Note: the PDK is modified. The flow below ran on IHP SG13G2 with a modified .lib file, in which the cells' delays, pin capacitances and power were randomly rescaled. The results are therefore not those of the original IHP SG13G2. The other PDK files (.lef, .gds, wire RC) are unchanged.

**src/rtl/counter_sched.sv**
```systemverilog
// Round-robin job scheduler driving one shared loadable up/down counter; a job takes len+3 cycles from IDLE sample to DONE.
// No backpressure: requests are sampled only in IDLE and the job in flight always runs to completion.
module counter_sched #(
    parameter int NREQ = 4,
    parameter int LENW = 16,
    localparam int IW  = $clog2(NREQ)
) (
    input  logic                 clk,
    input  logic                 rst,
    input  logic [NREQ-1:0]      req,
    input  logic [NREQ*32-1:0]   req_val,
    input  logic [NREQ-1:0]      req_mode,
    input  logic [NREQ*LENW-1:0] req_len,
    output logic [NREQ-1:0]      grant,
    output logic                 done,
    output logic [IW-1:0]        done_id,
    output logic [31:0]          result,
    input  logic [31:0]          cnt_q,
    output logic                 cnt_load,
    output logic                 cnt_mode,
    output logic [31:0]          cnt_data
);

    typedef enum logic [1:0] {IDLE, LOAD, RUN, DONE} state_t;

    state_t          state;
    logic [IW-1:0]   ptr;
    logic [IW-1:0]   idx;
    logic [31:0]     val;
    logic            mode;
    logic [LENW-1:0] rem;
    logic [31:0]     result_q;
    logic [IW-1:0]   done_id_q;

    logic [2*NREQ-1:0] dbl;
    logic [NREQ-1:0]   rot;
    logic              found;
    logic [IW:0]       sum;
    logic [IW-1:0]     pick;
    logic [31:0]       sel_val;
    logic              sel_mode;
    logic [LENW-1:0]   sel_len;

    // Rotate requests so bit 0 is the requester at ptr; the first set bit wins.
    assign dbl = {req, req} >> ptr;
    assign rot = dbl[NREQ-1:0];

    always_comb begin
        found    = 1'b0;
        sum      = '0;
        pick     = '0;
        sel_val  = '0;
        sel_mode = 1'b0;
        sel_len  = '0;
        for (int k = 0; k < NREQ; k++) begin
            if (!found && rot[k]) begin
                found = 1'b1;
                sum   = {1'b0, ptr} + (IW+1)'(k);
                if (sum >= (IW+1)'(NREQ))
                    sum = sum - (IW+1)'(NREQ);
                pick  = sum[IW-1:0];
            end
        end
        for (int i = 0; i < NREQ; i++) begin
            if (IW'(i) == pick) begin
                sel_val  = req_val[32*i +: 32];
                sel_mode = req_mode[i];
                sel_len  = req_len[LENW*i +: LENW];
            end
        end
    end

    always_ff @(posedge clk or negedge rst) begin
        if (!rst) begin
            state     <= IDLE;
            ptr       <= '0;
            idx       <= '0;
            val       <= '0;
            mode      <= 1'b0;
            rem       <= '0;
            result_q  <= '0;
            done_id_q <= '0;
        end else begin
            case (state)
                IDLE: begin
                    if (found) begin
                        idx   <= pick;
                        val   <= sel_val;
                        mode  <= sel_mode;
                        rem   <= sel_len;
                        state <= LOAD;
                    end
                end
                LOAD: begin
                    state <= (rem == '0) ? DONE : RUN;
                end
                RUN: begin
                    rem <= rem - 1'b1;
                    if (rem == LENW'(1))
                        state <= DONE;
                end
                DONE: begin
                    result_q  <= cnt_q;
                    done_id_q <= idx;
                    ptr       <= (idx == IW'(NREQ-1)) ? '0 : idx + 1'b1;
                    state     <= IDLE;
                end
                default: state <= IDLE;
            endcase
        end
    end

    // Outputs decode the registered state so reset clears them without a clock.
    assign grant    = (state != IDLE) ? (NREQ'(1) << idx) : '0;
    assign done     = (state == DONE);
    assign result   = done ? cnt_q : result_q;
    assign done_id  = done ? idx : done_id_q;
    assign cnt_load = (state != RUN);
    assign cnt_mode = (state != IDLE) ? mode : 1'b0;
    assign cnt_data = (state == LOAD || state == RUN) ? val : cnt_q;

endmodule

```
**config.mk**
```make
export PLATFORM = ihp-sg13g2
export DESIGN_NAME = counter_sched
export DESIGN_NICKNAME = d
export VERILOG_FILES = /design/src/rtl/counter_sched.sv
export SDC_FILE = /design/constraint.sdc
export NUM_CORES = 1
export LEC_CHECK = 0
export BUFFER_PORTS_ARGS = -buffer_cell sg13g2_buf_4
export CAP_MARGIN = 30
export CORE_MARGIN = 30
export CORE_UTILIZATION = 35
export DETAILED_ROUTE_END_ITERATION = 10
export HOLD_SLACK_MARGIN = 0.03
export LIB_FILES = /design/modified/sg13g2_stdcell_typ_1p20V_25C.lib
export MAX_ROUTING_LAYER = Metal4
export SETUP_SLACK_MARGIN = 0.3
export SLEW_MARGIN = 15
export SYNTH_ARGS = -nofsm -noshare
export SYNTH_HDL_FRONTEND = slang
export SYNTH_SLANG_ARGS = --single-unit
```
**constraint.sdc**
```tcl
create_clock -name clk -period 3.7 [get_ports clk]
set_input_delay 0.555 -clock clk [delete_from_list [all_inputs] [get_ports clk]]
set_output_delay 0.555 -clock clk [all_outputs]
set_load 0.02 [all_outputs]
```
**ihp-sg13g2_excerpts/config.mk**
```make
# From ihp-sg13g2/config.mk (excerpt)
# The design's config.mk overrides what is set with ?=.
export DONT_USE_CELLS += \
sg13g2_lgcp_1 \
sg13g2_sighold \
sg13g2_slgcp_1 \
sg13g2_dfrbp_2
export IO_PLACER_V ?= Metal2
export IO_PLACER_H ?= Metal3
export CORE_MARGIN ?= 17.5
export PLACE_DENSITY ?= 0.65
export MIN_ROUTING_LAYER    ?= Metal2
export MAX_ROUTING_LAYER    ?= Metal5
```
**ihp-sg13g2_excerpts/tech.lef**
```lef
# From ihp-sg13g2/lef/sg13g2_tech.lef (excerpt)
LAYER Metal2
  TYPE ROUTING ;
  DIRECTION VERTICAL ;
  PITCH 0.48 ;
  WIDTH 0.20 ;
END Metal2
LAYER Metal3
  TYPE ROUTING ;
  DIRECTION HORIZONTAL ;
  PITCH 0.42 ;
  WIDTH 0.20 ;
END Metal3
LAYER Metal4
  TYPE ROUTING ;
  DIRECTION VERTICAL ;
  PITCH 0.48 ;
  WIDTH 0.20 ;
END Metal4
LAYER Metal5
  TYPE ROUTING ;
  DIRECTION HORIZONTAL ;
  PITCH 0.42 ;
  WIDTH 0.20 ;
END Metal5
# From ihp-sg13g2/lef/sg13g2_stdcell.lef (excerpt)
SITE CoreSite
  CLASS CORE ;
  SIZE 0.48 BY 3.78 ;
END CoreSite
```
**ihp-sg13g2_excerpts/setRC.tcl**
```tcl
# From ihp-sg13g2/setRC.tcl (excerpt)
# Resistance in kohm and capacitance in pF, per um of wire. Final timing uses extracted values instead.
set_layer_rc -layer Metal2 -resistance 2.53519E-03 -capacitance 1.69121E-04
set_layer_rc -layer Metal3 -resistance 1.54329E-03 -capacitance 1.82832E-04
set_layer_rc -layer Metal4 -resistance 6.31424E-04 -capacitance 1.66454E-04
set_layer_rc -layer Metal5 -resistance 6.84051E-04 -capacitance 8.57431E-05
set_wire_rc -signal -resistance 2.07259E-03 -capacitance 1.73072E-04
set_wire_rc -clock -resistance 2.48603E-03 -capacitance 1.44812E-04
```
**ihp-sg13g2_excerpts/modified/cells.lib**
```liberty
/* modified .lib (not the original values) */
/* Excerpt of the modified library that the flow read. Cells: for some kinds of gate, the type with
   the most instances after synthesis of the first run. It also covers part of the worst setup path
   after layout of the first run. Delay tables are given for some arcs of that path, cut to the rows
   and columns near its slews and loads. Of an arc's conditions, only those that set its delay on
   the path are kept. Further tables are examples, with their first few index points only. Other
   cells, attributes and tables are omitted. */
/* /design/modified/sg13g2_stdcell_typ_1p20V_25C.lib (modified) */
library (sg13g2_stdcell_typ_1p20V_25C) {
  delay_model : table_lookup;
  capacitive_load_unit (1,pf);
  leakage_power_unit : "1pW";
  time_unit : "1ns";
  voltage_unit : "1V";
  input_threshold_pct_fall : 50;
  input_threshold_pct_rise : 50;
  nom_voltage : 1.2;
  output_threshold_pct_fall : 50;
  output_threshold_pct_rise : 50;
  slew_lower_threshold_pct_fall : 20;
  slew_lower_threshold_pct_rise : 20;
  slew_upper_threshold_pct_fall : 80;
  slew_upper_threshold_pct_rise : 80;
  power_lut_template (POWER_7x7ds1) {
    variable_1 : input_transition_time;
    variable_2 : total_output_net_capacitance;
  }
  lu_table_template (TIMING_DELAY_7x7ds1) {
    variable_1 : input_net_transition;
    variable_2 : total_output_net_capacitance;
  }
  power_lut_template (passive_POWER_7x1ds1) {
    variable_1 : input_transition_time;
  }
  cell (sg13g2_a21oi_1) {
    area : 9.072;
    cell_leakage_power : 125.925;
    pin (Y) {
      direction : "output";
      function : "!((A1*A2)+B1)";
      timing () {
        related_pin : "A1";
        timing_sense : negative_unate;
        timing_type : combinational;
        cell_rise (TIMING_DELAY_7x7ds1) {
          index_1 ("0.0186, 0.0966");
          index_2 ("0.001, 0.0234");
          values ( \
            "0.0436265, 0.166194", \
            "0.0675625, 0.196381" \
          );
        }
      }
    }
    pin (A1) {
      direction : "input";
      capacitance : 0.00397837;
    }
    pin (A2) {
      direction : "input";
      capacitance : 0.00402533;
    }
    pin (B1) {
      direction : "input";
      capacitance : 0.00379934;
    }
  }
  cell (sg13g2_and3_1) {
    area : 12.7008;
    cell_leakage_power : 112.93;
    pin (X) {
      direction : "output";
      function : "(A*B*C)";
      timing () {
        related_pin : "A";
        timing_sense : positive_unate;
        timing_type : combinational;
        cell_rise (TIMING_DELAY_7x7ds1) {
          index_1 ("0.0186, 0.0966");
          index_2 ("0.001, 0.0234, 0.039");
          values ( \
            "0.0997894, 0.183714, 0.232513", \
            "0.135087, 0.219578, 0.268697" \
          );
        }
      }
    }
    pin (A) {
      direction : "input";
      capacitance : 0.00245965;
    }
    pin (B) {
      direction : "input";
      capacitance : 0.00243898;
    }
    pin (C) {
      direction : "input";
      capacitance : 0.00244681;
    }
  }
  cell (sg13g2_buf_2) {
    area : 9.072;
    cell_leakage_power : 208.777;
    pin (X) {
      direction : "output";
      function : "A";
    }
    pin (A) {
      direction : "input";
      capacitance : 0.00256687;
    }
  }
  cell (sg13g2_buf_4) {
    area : 14.5152;
    pin (X) {
      direction : "output";
      function : "A";
      timing () {
        related_pin : "A";
        timing_sense : positive_unate;
        timing_type : combinational;
        cell_fall (TIMING_DELAY_7x7ds1) {
          index_1 ("0.0186, 0.0966");
          index_2 ("0.001, 0.0936");
          values ( \
            "0.10116, 0.205167", \
            "0.161749, 0.267389" \
          );
        }
      }
    }
    pin (A) {
      direction : "input";
      capacitance : 0.00362811;
    }
  }
  cell (sg13g2_dfrbpq_1) {
    area : 48.9888;
    cell_leakage_power : 745.353;
    pin (Q) {
      direction : "output";
      function : "IQ";
      timing () {
        related_pin : "CLK";
        timing_sense : non_unate;
        timing_type : rising_edge;
        cell_rise (TIMING_DELAY_7x7ds1) {
          index_1 ("0.0186, 0.0966");
          index_2 ("0.0234, 0.039, 0.0648");
          values ( \
            "0.201616, 0.241034, 0.306435", \
            "0.236329, 0.275852, 0.340928" \
          );
        }
      }
    }
    pin (CLK) {
      direction : "input";
      capacitance : 0.00373907;
      internal_power () {
        rise_power (passive_POWER_7x1ds1) {
          index_1 ("0.0186, 0.0966");
          values ( \
            "0.0140294, 0.0135388" \
          );
        }
      }
    }
    pin (D) {
      direction : "input";
      capacitance : 0.00191649;
    }
    pin (RESET_B) {
      direction : "input";
      capacitance : 0.00686699;
    }
    ff (IQ,IQN) {
      clear : "RESET_B'";
      clocked_on : "CLK";
      next_state : "D";
    }
  }
  cell (sg13g2_inv_1) {
    area : 5.4432;
    cell_leakage_power : 57.3329;
    pin (Y) {
      direction : "output";
      function : "!(A)";
      timing () {
        related_pin : "A";
        timing_sense : negative_unate;
        timing_type : combinational;
        cell_rise (TIMING_DELAY_7x7ds1) {
          index_1 ("0.0186, 0.0966");
          index_2 ("0.001, 0.0234, 0.039");
          values ( \
            "0.0341374, 0.140929, 0.212707", \
            "0.0661234, 0.211449, 0.286088" \
          );
        }
      }
    }
    pin (A) {
      direction : "input";
      capacitance : 0.00338359;
    }
  }
  cell (sg13g2_mux2_1) {
    area : 18.144;
    cell_leakage_power : 342.411;
    pin (X) {
      direction : "output";
      function : "(!S*A0)+(S*A1)";
      timing () {
        related_pin : "S";
        timing_sense : negative_unate;
        timing_type : combinational;
        when : "(A0 * !A1)";
        cell_fall (TIMING_DELAY_7x7ds1) {
          index_1 ("0.174, 0.3294, 0.6408");
          index_2 ("0.001, 0.0234");
          values ( \
            "0.175872, 0.235829", \
            "0.203642, 0.263684", \
            "0.244259, 0.304324" \
          );
        }
      }
      internal_power () {
        related_pin : "S";
        rise_power (POWER_7x7ds1) {
          index_1 ("0.0186, 0.0966");
          index_2 ("0.001, 0.0234, 0.039");
          values ( \
            "0.0147951, 0.0154155, 0.0154603", \
            "0.0146463, 0.0152352, 0.0153304" \
          );
        }
      }
    }
    pin (A0) {
      direction : "input";
      capacitance : 0.00247469;
    }
    pin (A1) {
      direction : "input";
      capacitance : 0.0025673;
    }
    pin (S) {
      direction : "input";
      capacitance : 0.00449478;
    }
  }
  cell (sg13g2_nand2b_1) {
    area : 9.072;
    cell_leakage_power : 183.924;
    pin (Y) {
      direction : "output";
      function : "!(!A_N*B)";
      timing () {
        related_pin : "A_N";
        timing_sense : positive_unate;
        timing_type : combinational;
        cell_rise (TIMING_DELAY_7x7ds1) {
          index_1 ("0.0186, 0.0966, 0.174");
          index_2 ("0.001, 0.0234, 0.039");
          values ( \
            "0.0734468, 0.165764, 0.227128", \
            "0.120472, 0.213594, 0.275222", \
            "0.15013, 0.244103, 0.305634" \
          );
        }
      }
    }
    pin (A_N) {
      direction : "input";
      capacitance : 0.00282515;
    }
    pin (B) {
      direction : "input";
      capacitance : 0.00381197;
    }
  }
  cell (sg13g2_nor3_1) {
    area : 9.072;
    cell_leakage_power : 96.0349;
    pin (Y) {
      direction : "output";
      function : "!(A+B+C)";
      timing () {
        related_pin : "A";
        timing_sense : negative_unate;
        timing_type : combinational;
        cell_rise (TIMING_DELAY_7x7ds1) {
          index_1 ("0.0186, 0.0966");
          index_2 ("0.001, 0.0234");
          values ( \
            "0.0706253, 0.253554", \
            "0.0941528, 0.278745" \
          );
        }
      }
    }
    pin (A) {
      direction : "input";
      capacitance : 0.00304109;
    }
    pin (B) {
      direction : "input";
      capacitance : 0.00305248;
    }
    pin (C) {
      direction : "input";
      capacitance : 0.00292775;
    }
  }
  cell (sg13g2_o21ai_1) {
    area : 9.072;
    cell_leakage_power : 89.9144;
    pin (Y) {
      direction : "output";
      function : "!((A1+A2)*B1)";
      timing () {
        related_pin : "A1";
        timing_sense : negative_unate;
        timing_type : combinational;
        cell_rise (TIMING_DELAY_7x7ds1) {
          index_1 ("0.0186, 0.0966");
          index_2 ("0.001, 0.0234");
          values ( \
            "0.0935781, 0.313078", \
            "0.133488, 0.358445" \
          );
        }
      }
      internal_power () {
        related_pin : "B1";
        rise_power (POWER_7x7ds1) {
          index_1 ("0.0186, 0.0966");
          index_2 ("0.001, 0.0234, 0.039");
          values ( \
            "0.00210589, 0.0027445, 0.00273502", \
            "0.00191518, 0.002451, 0.00249946" \
          );
        }
      }
    }
    pin (A1) {
      direction : "input";
      capacitance : 0.00394471;
    }
    pin (A2) {
      direction : "input";
      capacitance : 0.0039085;
    }
    pin (B1) {
      direction : "input";
      capacitance : 0.00375527;
    }
  }
  cell (sg13g2_or2_1) {
    area : 9.072;
    cell_leakage_power : 93.0649;
    pin (X) {
      direction : "output";
      function : "(A+B)";
      timing () {
        related_pin : "A";
        timing_sense : positive_unate;
        timing_type : combinational;
        cell_rise (TIMING_DELAY_7x7ds1) {
          index_1 ("0.0186, 0.0966, 0.174");
          index_2 ("0.001, 0.0234");
          values ( \
            "0.057494, 0.124788", \
            "0.095401, 0.163229", \
            "0.119847, 0.188561" \
          );
        }
      }
    }
    pin (A) {
      direction : "input";
      capacitance : 0.00313531;
    }
    pin (B) {
      direction : "input";
      capacitance : 0.00291734;
    }
  }
  cell (sg13g2_xnor2_1) {
    area : 14.5152;
    cell_leakage_power : 146.075;
    pin (Y) {
      direction : "output";
      function : "!(A^B)";
    }
    pin (A) {
      direction : "input";
      capacitance : 0.00618397;
    }
    pin (B) {
      direction : "input";
      capacitance : 0.00559714;
    }
  }
  cell (sg13g2_xor2_1) {
    area : 14.5152;
    pin (X) {
      direction : "output";
      function : "(A^B)";
      timing () {
        related_pin : "A";
        timing_sense : positive_unate;
        timing_type : combinational;
        when : "!B";
        cell_rise (TIMING_DELAY_7x7ds1) {
          index_1 ("0.0966, 0.174, 0.3294, 0.6408");
          index_2 ("0.0648, 0.108");
          values ( \
            "0.573114, 0.869892", \
            "0.601983, 0.899022", \
            "0.64432, 0.941251", \
            "0.707973, 1.00469" \
          );
        }
      }
    }
    pin (A) {
      direction : "input";
      capacitance : 0.0063198;
    }
    pin (B) {
      direction : "input";
      capacitance : 0.00564917;
    }
  }
}
```
# results with the modified .lib
# == Cells and area after synthesis of the first run, for the excerpt's cell types ==
# synth_cells_by_type
lib_cell,n,area_um2
inv_1,92,500.8
dfrbpq_1,89,4360.0
o21ai_1,72,653.2
mux2_1,65,1179.4
a21oi_1,64,580.6
and3_1,46,584.2
buf_2,36,326.6
nand2b_1,12,108.9
nor3_1,12,108.9
buf_4,7,101.6
or2_1,3,27.2
xnor2_1,1,14.5
xor2_1,1,14.5
other types (24),193,2612.9
total,693,11173.2

# == Cell delays on the worst setup path of the routed design of the first run ==
# Loads are pin plus wire capacitance. Wire resistance can move a delay away from a plain table lookup.
# layout_path_start
path_kind,flip-flop to output port
launch_clock_arrival_ns,0.5147
# layout_path_arcs
lib_cell,arc,edges,wire_delay_in_ns,in_slew_ns,fanout,load_pF,arc_delay_ns,out_arrival_ns
dfrbpq_1,CLK -> Q,rise -> rise,0.0000,0.0553,8,0.0480,0.2795,0.7942
xor2_1,A -> X,rise -> rise,0.0005,0.1810,8,0.0752,0.6738,1.4684
buf_1,A -> X,rise -> rise,0.0027,0.7554,8,0.0545,0.5618,2.0329
mux2_1,S -> X,rise -> fall,0.0016,0.3708,1,0.0061,0.2226,2.2572
buf_4,A -> X,fall -> fall,0.0001,0.0392,1,0.0258,0.1450,2.4022
# layout_path_end
arrival_time_ns,2.4028
required_ns,3.1450
setup_slack_ns,0.7422

# results with the modified .lib
==> out/metrics.csv, run 1 <==
stage;metric;value;unit
outcome;run status;finished, violations left;
outcome;failing checks;max-fanout violations;
power_and_ir_drop;leak pwr;1240;nW
synth;post-synthesis simple-gate area fraction;12.7;%
place;routability congestion estimate;0.769;
die;IO Count;307;
critical_path;Worst setup SP type;register;
cts;cts hold-fix bufs;0;
critical_path;WP data required;3.14;ns
synth;Syn Inst Count;693;
critical_path;Worst R2R Setup Slack;1.42;ns
finish;Non-Filler Cell Area, Final;16200;sq um
power_and_ir_drop;combinational share of power;10.8;%
grt;All-Layer GR Usage;12.1;%
hold_path;Min-Delay Path Class;in2reg;
synth;top-area cell type share of the netlist area;39.0;%
grt;vias in the first global route;6728;
cts;clock slew at reported path FFs;0.06;ns
die;Total Die Area;57000;sq um
finish;fraction of layout cells with a size suffix above 1;33.5;%
place;number of port buffers;306;
critical_path;CP startpoint;state[0]$_DFFE_PN0P_;
routing;drt drc;0;
grt;pin count of the biggest net entering global routing;17;
cts;CTS max path bufs;2;
cts;CTS tree;built;
timing;Setup TNS Final;0;ns
place;dpl cells;1030;
synth;syn nets;927;
timing;Tmin final;2.96;ns
finish;ANT cells;0;
synth;area leader, netlist;dfrbpq_1;
critical_path;crit path DAT;2.40;ns
routing;DR iter-0 viols;312;
power_and_ir_drop;cell-internal power;2.43;mW
synth;largest family of logic cells by synthesized area;compound AO/OA/AOI/OAI gates;
routing;antenna violation net count after detailed routing;0;
timing;max_slew headroom;69.9;%
critical_path;crit-path max FO;8;
timing;pins over their fanout limit;1;
critical_path;Worst Setup EP;cnt_data[2];
cts;root buf cell;buf_8;
timing;count of final setup violators;0;
place;DP Area;15300;sq um
synth;Yosys warning count;1;
die;DIE HEIGHT;239;um
critical_path;Reg2Reg Capture Point;val[17]$_DFFE_PN0P_;
routing;WL final;38800;um
cts;Clock Latency Late Sink;0.52;ns
timing;setup ws final;0.742;ns
cts;H-tree Lvls;4;
die;die width;239;um
routing;wl on Metal2;20600;um
grt;initial antenna violation count;0;
synth;Syn Area/Cell;16.1;sq um
power_and_ir_drop;VDD IR max;0.00542;V
die;Well Taps;0;
power_and_ir_drop;Clock power frac;35.8;%
routing;Metal4 wire length;717;um
synth;unique cell type count in the Yosys netlist;37;
synth;Compound-Gate Fraction of Synth Area;23.2;%
synth;post-synthesis xor/xnor area fraction;0.260;%
timing;WHS;0.269;ns
cts;post-cts gate resize count;0;
finish;Layout area overhead;44.5;%
timing;Slew Limit Fails;0;
timing;FMAX;338;MHz
synth;post-synthesis register bit count;89;
grt;first-pass GRT wire length;54200;um
finish;fillers;1850;
synth;largest cells by area after synthesis;dfrbpq_1 (39%), mux2_1 (11%), a221oi_1 (7.3%), o21ai_1 (5.8%), and3_1 (5.2%);
critical_path;reg-to-reg critical path startpoint;ptr[1]$_DFFE_PN0P_;
synth;cell area after synthesis;11200;sq um
cts;Clock Sinks;89;
timing;slew of the pin with the lowest slew margin;0.755;ns
timing;Fin. Hold Viols;0;
power_and_ir_drop;power consumption;2.92;mW
timing;Final period util;79.9;%
synth;register area share after synthesis;39.0;%
power_and_ir_drop;fraction of power spent switching nets;16.8;%
place;HPWL after DPL;33700;um
power_and_ir_drop;part of the power in registers;53.4;%
routing;DR WL Metal3;17400;um
finish;Layout Utilization;51.0;%
critical_path;R2R depth;8;
routing;routed len/inst;36.8;um
die;row count;47;
critical_path;critical path class;reg2out;
timing;RSZ-0062 raised after global routing;no;
place;pre-CTS setup slack;0.924;ns
routing;vias per inst;6.09;
cts;CTS Buf Count;17;
routing;First-pass DRT Iterations;4;
job;# Max-Cap Violations;0;
synth;mux contribution to synthesized area;10.6;%
critical_path;crit end category;primary output;
finish;fin nets;1283;
routing;vias after detailed routing;6418;
die;Starting Density;35.3;%
die;core area;31600;sq um
power_and_ir_drop;pwr dens;181;nW/um^2
grt;GR Overflow Total;0;
cts;postcts setup bufs;0;
finish;final cell count without fillers;1054;
timing;skew final;0.00523;ns
power_and_ir_drop;Net Switching;0.491;mW
-- cell usage after synthesis, drive strengths merged --
| cell type | count |
|---|---|
| a21o | 4 |
| a21oi | 65 |
| a221oi | 56 |
| a22oi | 44 |
| and2 | 2 |
| and3 | 52 |
| buf | 72 |
| dfrbpq | 89 |
| inv | 94 |
| mux2 | 65 |
| nand2 | 12 |
| nand2b | 12 |
| nand3 | 7 |
| nand3b | 1 |
| nand4 | 3 |
| nor2 | 9 |
| nor2b | 8 |
| nor3 | 12 |
| nor4 | 6 |
| o21ai | 72 |
| or2 | 3 |
| or3 | 2 |
| or4 | 1 |
| xnor2 | 1 |
| xor2 | 1 |
-- worst min-delay path by stage --
stage	startpoint	endpoint	slack, ns	depth (start not counted)
floorplan	rem[7]$_DFFE_PN0P_	rem[7]$_DFFE_PN0P_	0.26	1
global placement	rem[14]$_DFFE_PN0P_	rem[14]$_DFFE_PN0P_	0.29	1
detailed placement	result_q[31]$_DFF_PN0_	result_q[31]$_DFF_PN0_	0.29	1
CTS	cnt_q[19]	result_q[19]$_DFF_PN0_	0.23	2
global route	cnt_q[20]	result_q[20]$_DFF_PN0_	0.22	2
finish	cnt_q[19]	result_q[19]$_DFF_PN0_	0.27	2
-- cells by family after synthesis --
group	count (synthesis)
AO/OA/AOI/OAI	241
XOR/XNOR	2
buffers and inverters	166
flip-flops	89
multiplexers	65
AND/OR/NAND/NOR	130
-- sequential cells by signal (all words and copies together) (netlist names) --
| register | flops |
|---|---|
| result_q | 32 |
| val | 32 |
| rem | 16 |
| done_id_q | 2 |
| idx | 2 |
| ptr | 2 |
| state | 2 |
| mode | 1 |
-- power groups by stage --
stage	clock (mW)	sequential [mW]	combinational (mW)
floorplan	0	1.58	0.123
global placement	0	1.58	0.314
detailed placement	0	1.58	0.317
CTS	1.06	1.56	0.318
global route	1.10	1.56	0.339
finish	1.04	1.56	0.315
-- placed cells by master, fill, tap and decap left out, drive strengths merged --
cell type / count
xnor2: 1
inv: 94
nor3: 12
or2: 3
a21o: 4
nand3b: 1
o21ai: 72
and2: 2
buf: 433
nor4: 6
dfrbpq: 89
a221oi: 56
or3: 2
a21oi: 65
a22oi: 44
mux2: 65
or4: 1
nand4: 3
and3: 52
xor2: 1
nand2: 12
nand3: 7
nor2b: 8
nand2b: 12
nor2: 9
-- metal layers --
layer   vias to the layer above  track usage [%]  share of wire, %
Metal1                     3293                -                 -
Metal2                     3023             21.3                53
Metal5                        -                -                 0
Metal3                      102             14.3                45
Metal4                        0           0.0754               1.8
-- cell type report --
type	instances	area, sq um	share of cell area, %
multi-input cells	438	5220	32.3
repair buffers	409	5200	32.2
clock buffers	24	851	5.27
flip-flops and latches	89	4360	27.0
inverters	94	519	3.21
-- worst max-delay path, cell delays in order, from the launching register on --
cell      delay (ns)
dfrbpq_1        0.28
xor2_1          0.67
buf_1           0.56
mux2_1          0.22
buf_4           0.14
No activity file was read; power rests on OpenSTA's default activity.
==> run 2, diff against run 1 <==
--- a/config.mk
+++ b/config.mk
@@ -5,6 +5,7 @@
 export SDC_FILE = /design/constraint.sdc
 export NUM_CORES = 1
 export LEC_CHECK = 0
+export ABC_AREA = 1
 export BUFFER_PORTS_ARGS = -buffer_cell sg13g2_buf_4
 export CAP_MARGIN = 30
 export CORE_MARGIN = 30
==> constraint.sdc (replaced) <==
create_clock -name clk -period 2.4 [get_ports clk]
set_input_delay 0.36 -clock clk [delete_from_list [all_inputs] [get_ports clk]]
set_output_delay 0.36 -clock clk [all_outputs]
set_load 0.02 [all_outputs]
# results with the modified .lib
==> run 2 against run 1 <==
  * Count of clock-buffer cells in the layout is the same
  * Clock skew up 0.0013 ns
  * Hold slack worse by 0.18 ns
  * First-iteration DRC count rose by 20%
  * Synthesized area fell by 1.0%
  * Cell count grew 24%
  * The run still ends with max-fanout violations unresolved
  * Synthesized cell count is 25% higher
==> out/metrics.csv, run 2 <==
stage;metric;value;unit
die;Starting Density;35.9;%
die;IO Count;307;
grt;GR Util Metal2;23.4;%
grt;first-pass GRT wire length;58100;um
grt;All-Layer GR Usage;12.9;%
place;routability congestion estimate;0.744;
finish;area of the multi-input gates;5640;sq um
timing;Slew Limit Fails;0;
place;number of port buffers;306;
synth;commonest register cell after synthesis;dfrbpq_1;
synth;mux contribution to synthesized area;0.328;%
timing;FMAX;484;MHz
critical_path;crit path DAT;1.71;ns
critical_path;Levels on crit path;7;
routing;First-pass DRT Iterations;4;
critical_path;crit path cell chain;inv_4 -> nor2_2 -> nor2_2 -> buf_16 -> buf_16 -> mux2_1 -> buf_8;
finish;commonest non-fill, non-tap cell in the layout;buf_4;
synth;post-synthesis xor/xnor area fraction;0.656;%
timing;Tmin final;2.07;ns
timing;Setup TNS Final;0;ns
die;Well Taps;0;
grt;vias in the first global route;7417;
routing;DR iter-0 viols;374;
synth;unique cell type count in the Yosys netlist;32;
hold_path;Min-Delay Path Class;in2reg;
synth;cell area after synthesis;11100;sq um
timing;skew final;0.00653;ns
synth;largest family of logic cells by synthesized area;simple AND/OR/NAND/NOR gates;
routing;antenna violation net count after detailed routing;0;
critical_path;critical path class;reg2out;
die;DIE HEIGHT;238;um
synth;largest cells by area after synthesis;dfrbpq_1 (39%), a21oi_1 (12%), nor2_1 (9.3%), nor2b_1 (8.1%), nor3_1 (6.9%);
grt;GR Overflow Total;0;
outcome;run status;finished, violations left;
hold_path;Hold Path Cell Cnt;2;
critical_path;R2R depth;13;
timing;pins over their fanout limit;1;
place;dpl cells;1239;
synth;most common cell in the netlist;a21oi_1;
outcome;failing checks;max-fanout violations;
timing;count of final setup violators;0;
die;die width;238;um
job;# Max-Cap Violations;0;
grt;pin count of the biggest net entering global routing;17;
critical_path;crit-path max cell delay;0.25;ns
grt;Metal3 GRT Util;14.6;%
synth;post-synthesis register bit count;89;
finish;commonest cells after routing, fill and taps aside;buf_4 (279), inv_1 (136), nor2_1 (117);
timing;Final period util;86.2;%
timing;slew of the pin with the lowest slew margin;0.460;ns
timing;RSZ-0062 raised after global routing;yes;
synth;register area share after synthesis;39.4;%
cts;cts hold-fix bufs;0;
finish;final cell count without fillers;1302;
cts;CTS max path bufs;2;
synth;post-synthesis simple-gate area fraction;29.6;%
cts;Clock Latency Late Sink;0.52;ns
critical_path;Slowest-stage cell, CP;buf_16;
routing;wl on Metal2;23300;um
critical_path;Worst Path Buf+Inv;4;
grt;GRT Metal4 Usage;0.144;%
die;core area;30800;sq um
synth;area leader, netlist;dfrbpq_1;
finish;biggest regs;result_q (32), val (32), rem (16);
grt;initial antenna violation count;0;
cts;H-tree Lvls;4;
critical_path;crit-path max FO;8;
routing;vias per inst;5.51;
die;row count;46;
routing;Metal4 wire length;978;um
finish;ANT cells;0;
synth;Syn Inst Count;867;
routing;vias after detailed routing;7168;
synth;Syn Area/Cell;12.8;sq um
routing;drt drc;0;
finish;fraction of layout cells with a size suffix above 1;39.9;%
cts;root buf cell;buf_8;
timing;max_slew headroom;81.7;%
synth;syn nets;1101;
critical_path;Worst setup SP type;register;
finish;Layout area overhead;68.3;%
timing;Fin. Hold Viols;0;
cts;CTS Buf Count;17;
synth;Synth top cells by count;a21oi_1 (148), nor2_1 (142), inv_1 (139), nor2b_1 (99), dfrbpq_1 (89);
synth;Yosys warning count;1;
grt;Top Usage Layer GRT;Metal2;
die;Total Die Area;56500;sq um
place;HPWL after DPL;35600;um
routing;DR WL Metal3;17600;um
critical_path;CP delay by family, top;buffers and inverters;
finish;fillers;1671;
routing;routed len/inst;32.1;um
timing;WHS;0.0872;ns
cts;CTS tree;built;
finish;fin nets;1531;
finish;Layout Utilization;60.4;%
critical_path;crit end category;primary output;
finish;Reg area;4370;sq um
synth;top-area cell type share of the netlist area;39.4;%
cts;Clock Sinks;89;
synth;Compound-Gate Fraction of Synth Area;17.3;%
routing;WL final;41800;um
critical_path;WP data required;2.04;ns
cts;clock slew at reported path FFs;0.06;ns
-- run 2: cell families after synthesis --
logic type / count (synthesis)
compound gates: 195
xor+xnor: 5
buf+inv: 196
flops: 89
mux: 2
simple gates: 380
-- run 2: cell type report --
class                      instances  area share [%]
clock buffer                      24            4.57
inverter                         148            4.70
multi-input combinational        582            30.3
sequential                        89            23.5
timing repair buffer             459            37.0
-- run 2: through the flow --
stage / setup slack [ns] / area (sq um)
after detailed placement: -0.0134 / 16000
after CTS: 0.274 / 17300
after floorplan: 0.541 / 11100
final: 0.332 / 18600
after global placement: 0.0347 / 16000
after global routing: 0.204 / 18600
-- run 2: what timing repair did --
action | 4_1_cts | 5_1_grt
setup buffers | 9 | 30
pin swaps | 4 | 8
gates resized for setup | 60 | 155
gates cloned | 0 | 0
endpoints found under the setup margin | 114 | 104
-- run 2: worst paths after layout --
path	from	to	slack [ns]
min	cnt_q[31]	result_q[31]$_DFF_PN0_	0.09
max in group asynchronous	rst	val[15]$_DFFE_PN0P_	1.38
min reg2reg	result_q[25]$_DFF_PN0_	result_q[25]$_DFF_PN0_	0.30
min in group asynchronous	rst	state[1]$_DFFE_PN0P_	0.32
max reg2reg	ptr[0]$_DFFE_PN0P_	val[3]$_DFFE_PN0P_	0.39
max	state[1]$_DFFE_PN0P_	cnt_data[31]	0.33
-- run 2: metal layers --
metal / vias to the layer above / part of all wire, %
Metal5: - / 0
Metal4: 0 / 2.3
Metal3: 143 / 42
Metal2: 3279 / 56
Metal1: 3746 / -
Power of run 2 is not shown: default switching activity piles up to over one toggle a cycle in this logic, so the estimate is an artifact.
==> run 3, diff against run 2 <==
--- a/config.mk
+++ b/config.mk
@@ -8,12 +8,15 @@
 export ABC_AREA = 1
 export BUFFER_PORTS_ARGS = -buffer_cell sg13g2_buf_4
 export CAP_MARGIN = 30
+export CELL_PAD_IN_SITES_DETAIL_PLACEMENT = 1
+export CELL_PAD_IN_SITES_GLOBAL_PLACEMENT = 1
 export CORE_MARGIN = 30
-export CORE_UTILIZATION = 35
+export CORE_UTILIZATION = 32
 export DETAILED_ROUTE_END_ITERATION = 10
 export HOLD_SLACK_MARGIN = 0.03
 export LIB_FILES = /design/modified/sg13g2_stdcell_typ_1p20V_25C.lib
 export MAX_ROUTING_LAYER = Metal4
+export PLACE_DENSITY_LB_ADDON = 0.1
 export SETUP_SLACK_MARGIN = 0.3
 export SLEW_MARGIN = 15
 export SYNTH_ARGS = -nofsm -noshare
# results with the modified .lib
==> run 3 against run 2 <==
  * Highest routed layer unchanged
  * Register-to-register slack barely moved
  * First-iteration DRC count fell by 1.9%
  * Count of clock-buffer cells in the layout did not move
  * The run still ends with max-fanout violations unresolved
  * Global-route usage rose by 0.23 points
  * Critical path depth did not move
  * Die area rose by 7.0%
  * Critical endpoint is now result[12]
==> out/metrics.csv, run 3 (same netlist as run 2, synthesis figures left out) <==
stage;metric;value;unit
finish;biggest regs;result_q (32), val (32), rem (16);
outcome;run status;finished, violations left;
routing;highest routed layer;Metal4;
outcome;failing checks;max-fanout violations;
cts;clock slew at reported path FFs;0.06;ns
finish;Layout area overhead;71.3;%
die;DIE HEIGHT;246;um
finish;fillers;2363;
finish;fraction of layout cells with a size suffix above 1;42.5;%
hold_path;Min-Delay Path Class;in2reg;
die;Total Die Area;60500;sq um
timing;setup ws final;0.282;ns
cts;CTS tree;built;
critical_path;critical path class;reg2out;
grt;GR Overflow Total;0;
routing;wl on Metal2;25100;um
timing;slew of the pin with the lowest slew margin;0.529;ns
cts;CTS Buf Count;17;
critical_path;Slowest-stage cell, CP;buf_8;
die;IO Count;307;
die;die width;246;um
finish;commonest non-fill, non-tap cell in the layout;buf_4;
finish;final cell count without fillers;1306;
finish;ANT cells;0;
critical_path;crit end category;primary output;
critical_path;reg-to-reg critical path startpoint;state[0]$_DFFE_PN0P_;
hold_path;Worst Hold End;result_q[31]$_DFF_PN0_;
critical_path;CP dominant cell by count;buf_8;
timing;Fin. Hold Viols;0;
critical_path;crit path cell chain;inv_4 -> nor2_2 -> buf_8 -> buf_16 -> nor2_1 -> a21oi_2 -> buf_8;
timing;count of final setup violators;0;
routing;DR iter-0 viols;367;
cts;root buf cell;buf_8;
hold_path;Hold Path Cell Cnt;2;
timing;FMAX;472;MHz
place;dpl cells;1232;
critical_path;crit-path max FO;8;
critical_path;crit-path max cell delay;0.27;ns
routing;WL final;45100;um
routing;drt drc;0;
cts;CTS max path bufs;2;
grt;first-pass GRT wire length;63400;um
routing;DR WL Metal3;19400;um
place;number of port buffers;306;
timing;Final period util;88.2;%
critical_path;Worst setup SP type;register;
critical_path;CP delay by family, top;buffers and inverters;
timing;RSZ-0062 raised after global routing;yes;
critical_path;crit path DAT;1.76;ns
critical_path;Worst Path Buf+Inv;4;
finish;commonest cells after routing, fill and taps aside;buf_4 (272), inv_1 (136), nor2_1 (103);
cts;Clock Sinks;89;
finish;Reg area;4370;sq um
timing;Slew Limit Fails;0;
cts;Clock Latency Late Sink;0.52;ns
cts;H-tree Lvls;4;
grt;initial antenna violation count;0;
routing;antenna violation net count after detailed routing;0;
critical_path;Worst R2R Setup Slack;0.39;ns
finish;fin nets;1535;
place;routability congestion estimate;0.768;
die;core area;34300;sq um
grt;pin count of the biggest net entering global routing;17;
routing;Metal4 wire length;666;um
job;# Max-Cap Violations;0;
hold_path;hold_sp;cnt_q[31];
timing;pins over their fanout limit;1;
grt;All-Layer GR Usage;13.1;%
critical_path;R2R depth;13;
place;pre-CTS setup slack;-0.0487;ns
critical_path;WP data required;2.04;ns
die;row count;49;
timing;skew final;0.00482;ns
die;Starting Density;32.2;%
timing;Setup TNS Final;0;ns
timing;max_slew headroom;78.9;%
finish;area of the multi-input gates;5730;sq um
critical_path;Reg2Reg Capture Point;result_q[11]$_DFF_PN0_;
timing;Tmin final;2.12;ns
grt;vias in the first global route;7777;
routing;First-pass DRT Iterations;4;
routing;vias per inst;5.50;
place;HPWL after DPL;37900;um
die;Well Taps;0;
routing;vias after detailed routing;7181;
routing;routed len/inst;34.5;um
run 3: worst max-delay path by stage:
stage / from / endpoint / slack, ns / depth (start not counted)
finish: state[0]$_DFFE_PN0P_ / result[12] / 0.28 / 7
global route: state[0]$_DFFE_PN0P_ / result_q[11]$_DFF_PN0_ / 0.17 / 13
CTS: state[1]$_DFFE_PN0P_ / result[29] / 0.27 / 7
detailed placement: req[2] / rem[2]$_DFFE_PN0P_ / -0.05 / 15
global placement: req[0] / rem[2]$_DFFE_PN0P_ / 0.06 / 15
floorplan: req[2] / val[1]$_DFFE_PN0P_ / 0.54 / 14
run 3: repair_timing:
action,4_1_cts,5_1_grt
pin swaps,7,11
hold buffers,0,0
resized for setup,111,146
setup buffers,20,30
setup endpoints to repair,115,111
run 3: area by class of cell:
class	instances	area share [%]
Timing Repair Buffer	463	37.6
Clock buffer	24	4.49
Multi-Input combinational cell	582	30.2
Sequential cell	89	23.0
Inverter	148	4.62
run 3: layer usage:
metal	GRT usage, %	up-vias
Metal5	-	-
Metal4	0	0
Metal3	15.1	80
Metal2	23.7	3343
Metal1	-	3758
run 3: per-stage QoR:
stage	util [%]	hold WS [ns]	instance area [sq um]
after floorplan	-	0.263	11100
after global placement	46.6	0.278	16000
after detailed placement	46.6	0.282	16000
after CTS	51.8	0.0551	17800
after global routing	55.2	0.0436	18900
final	55.2	0.0861	18900
Power of run 3 is left out for the same reason.
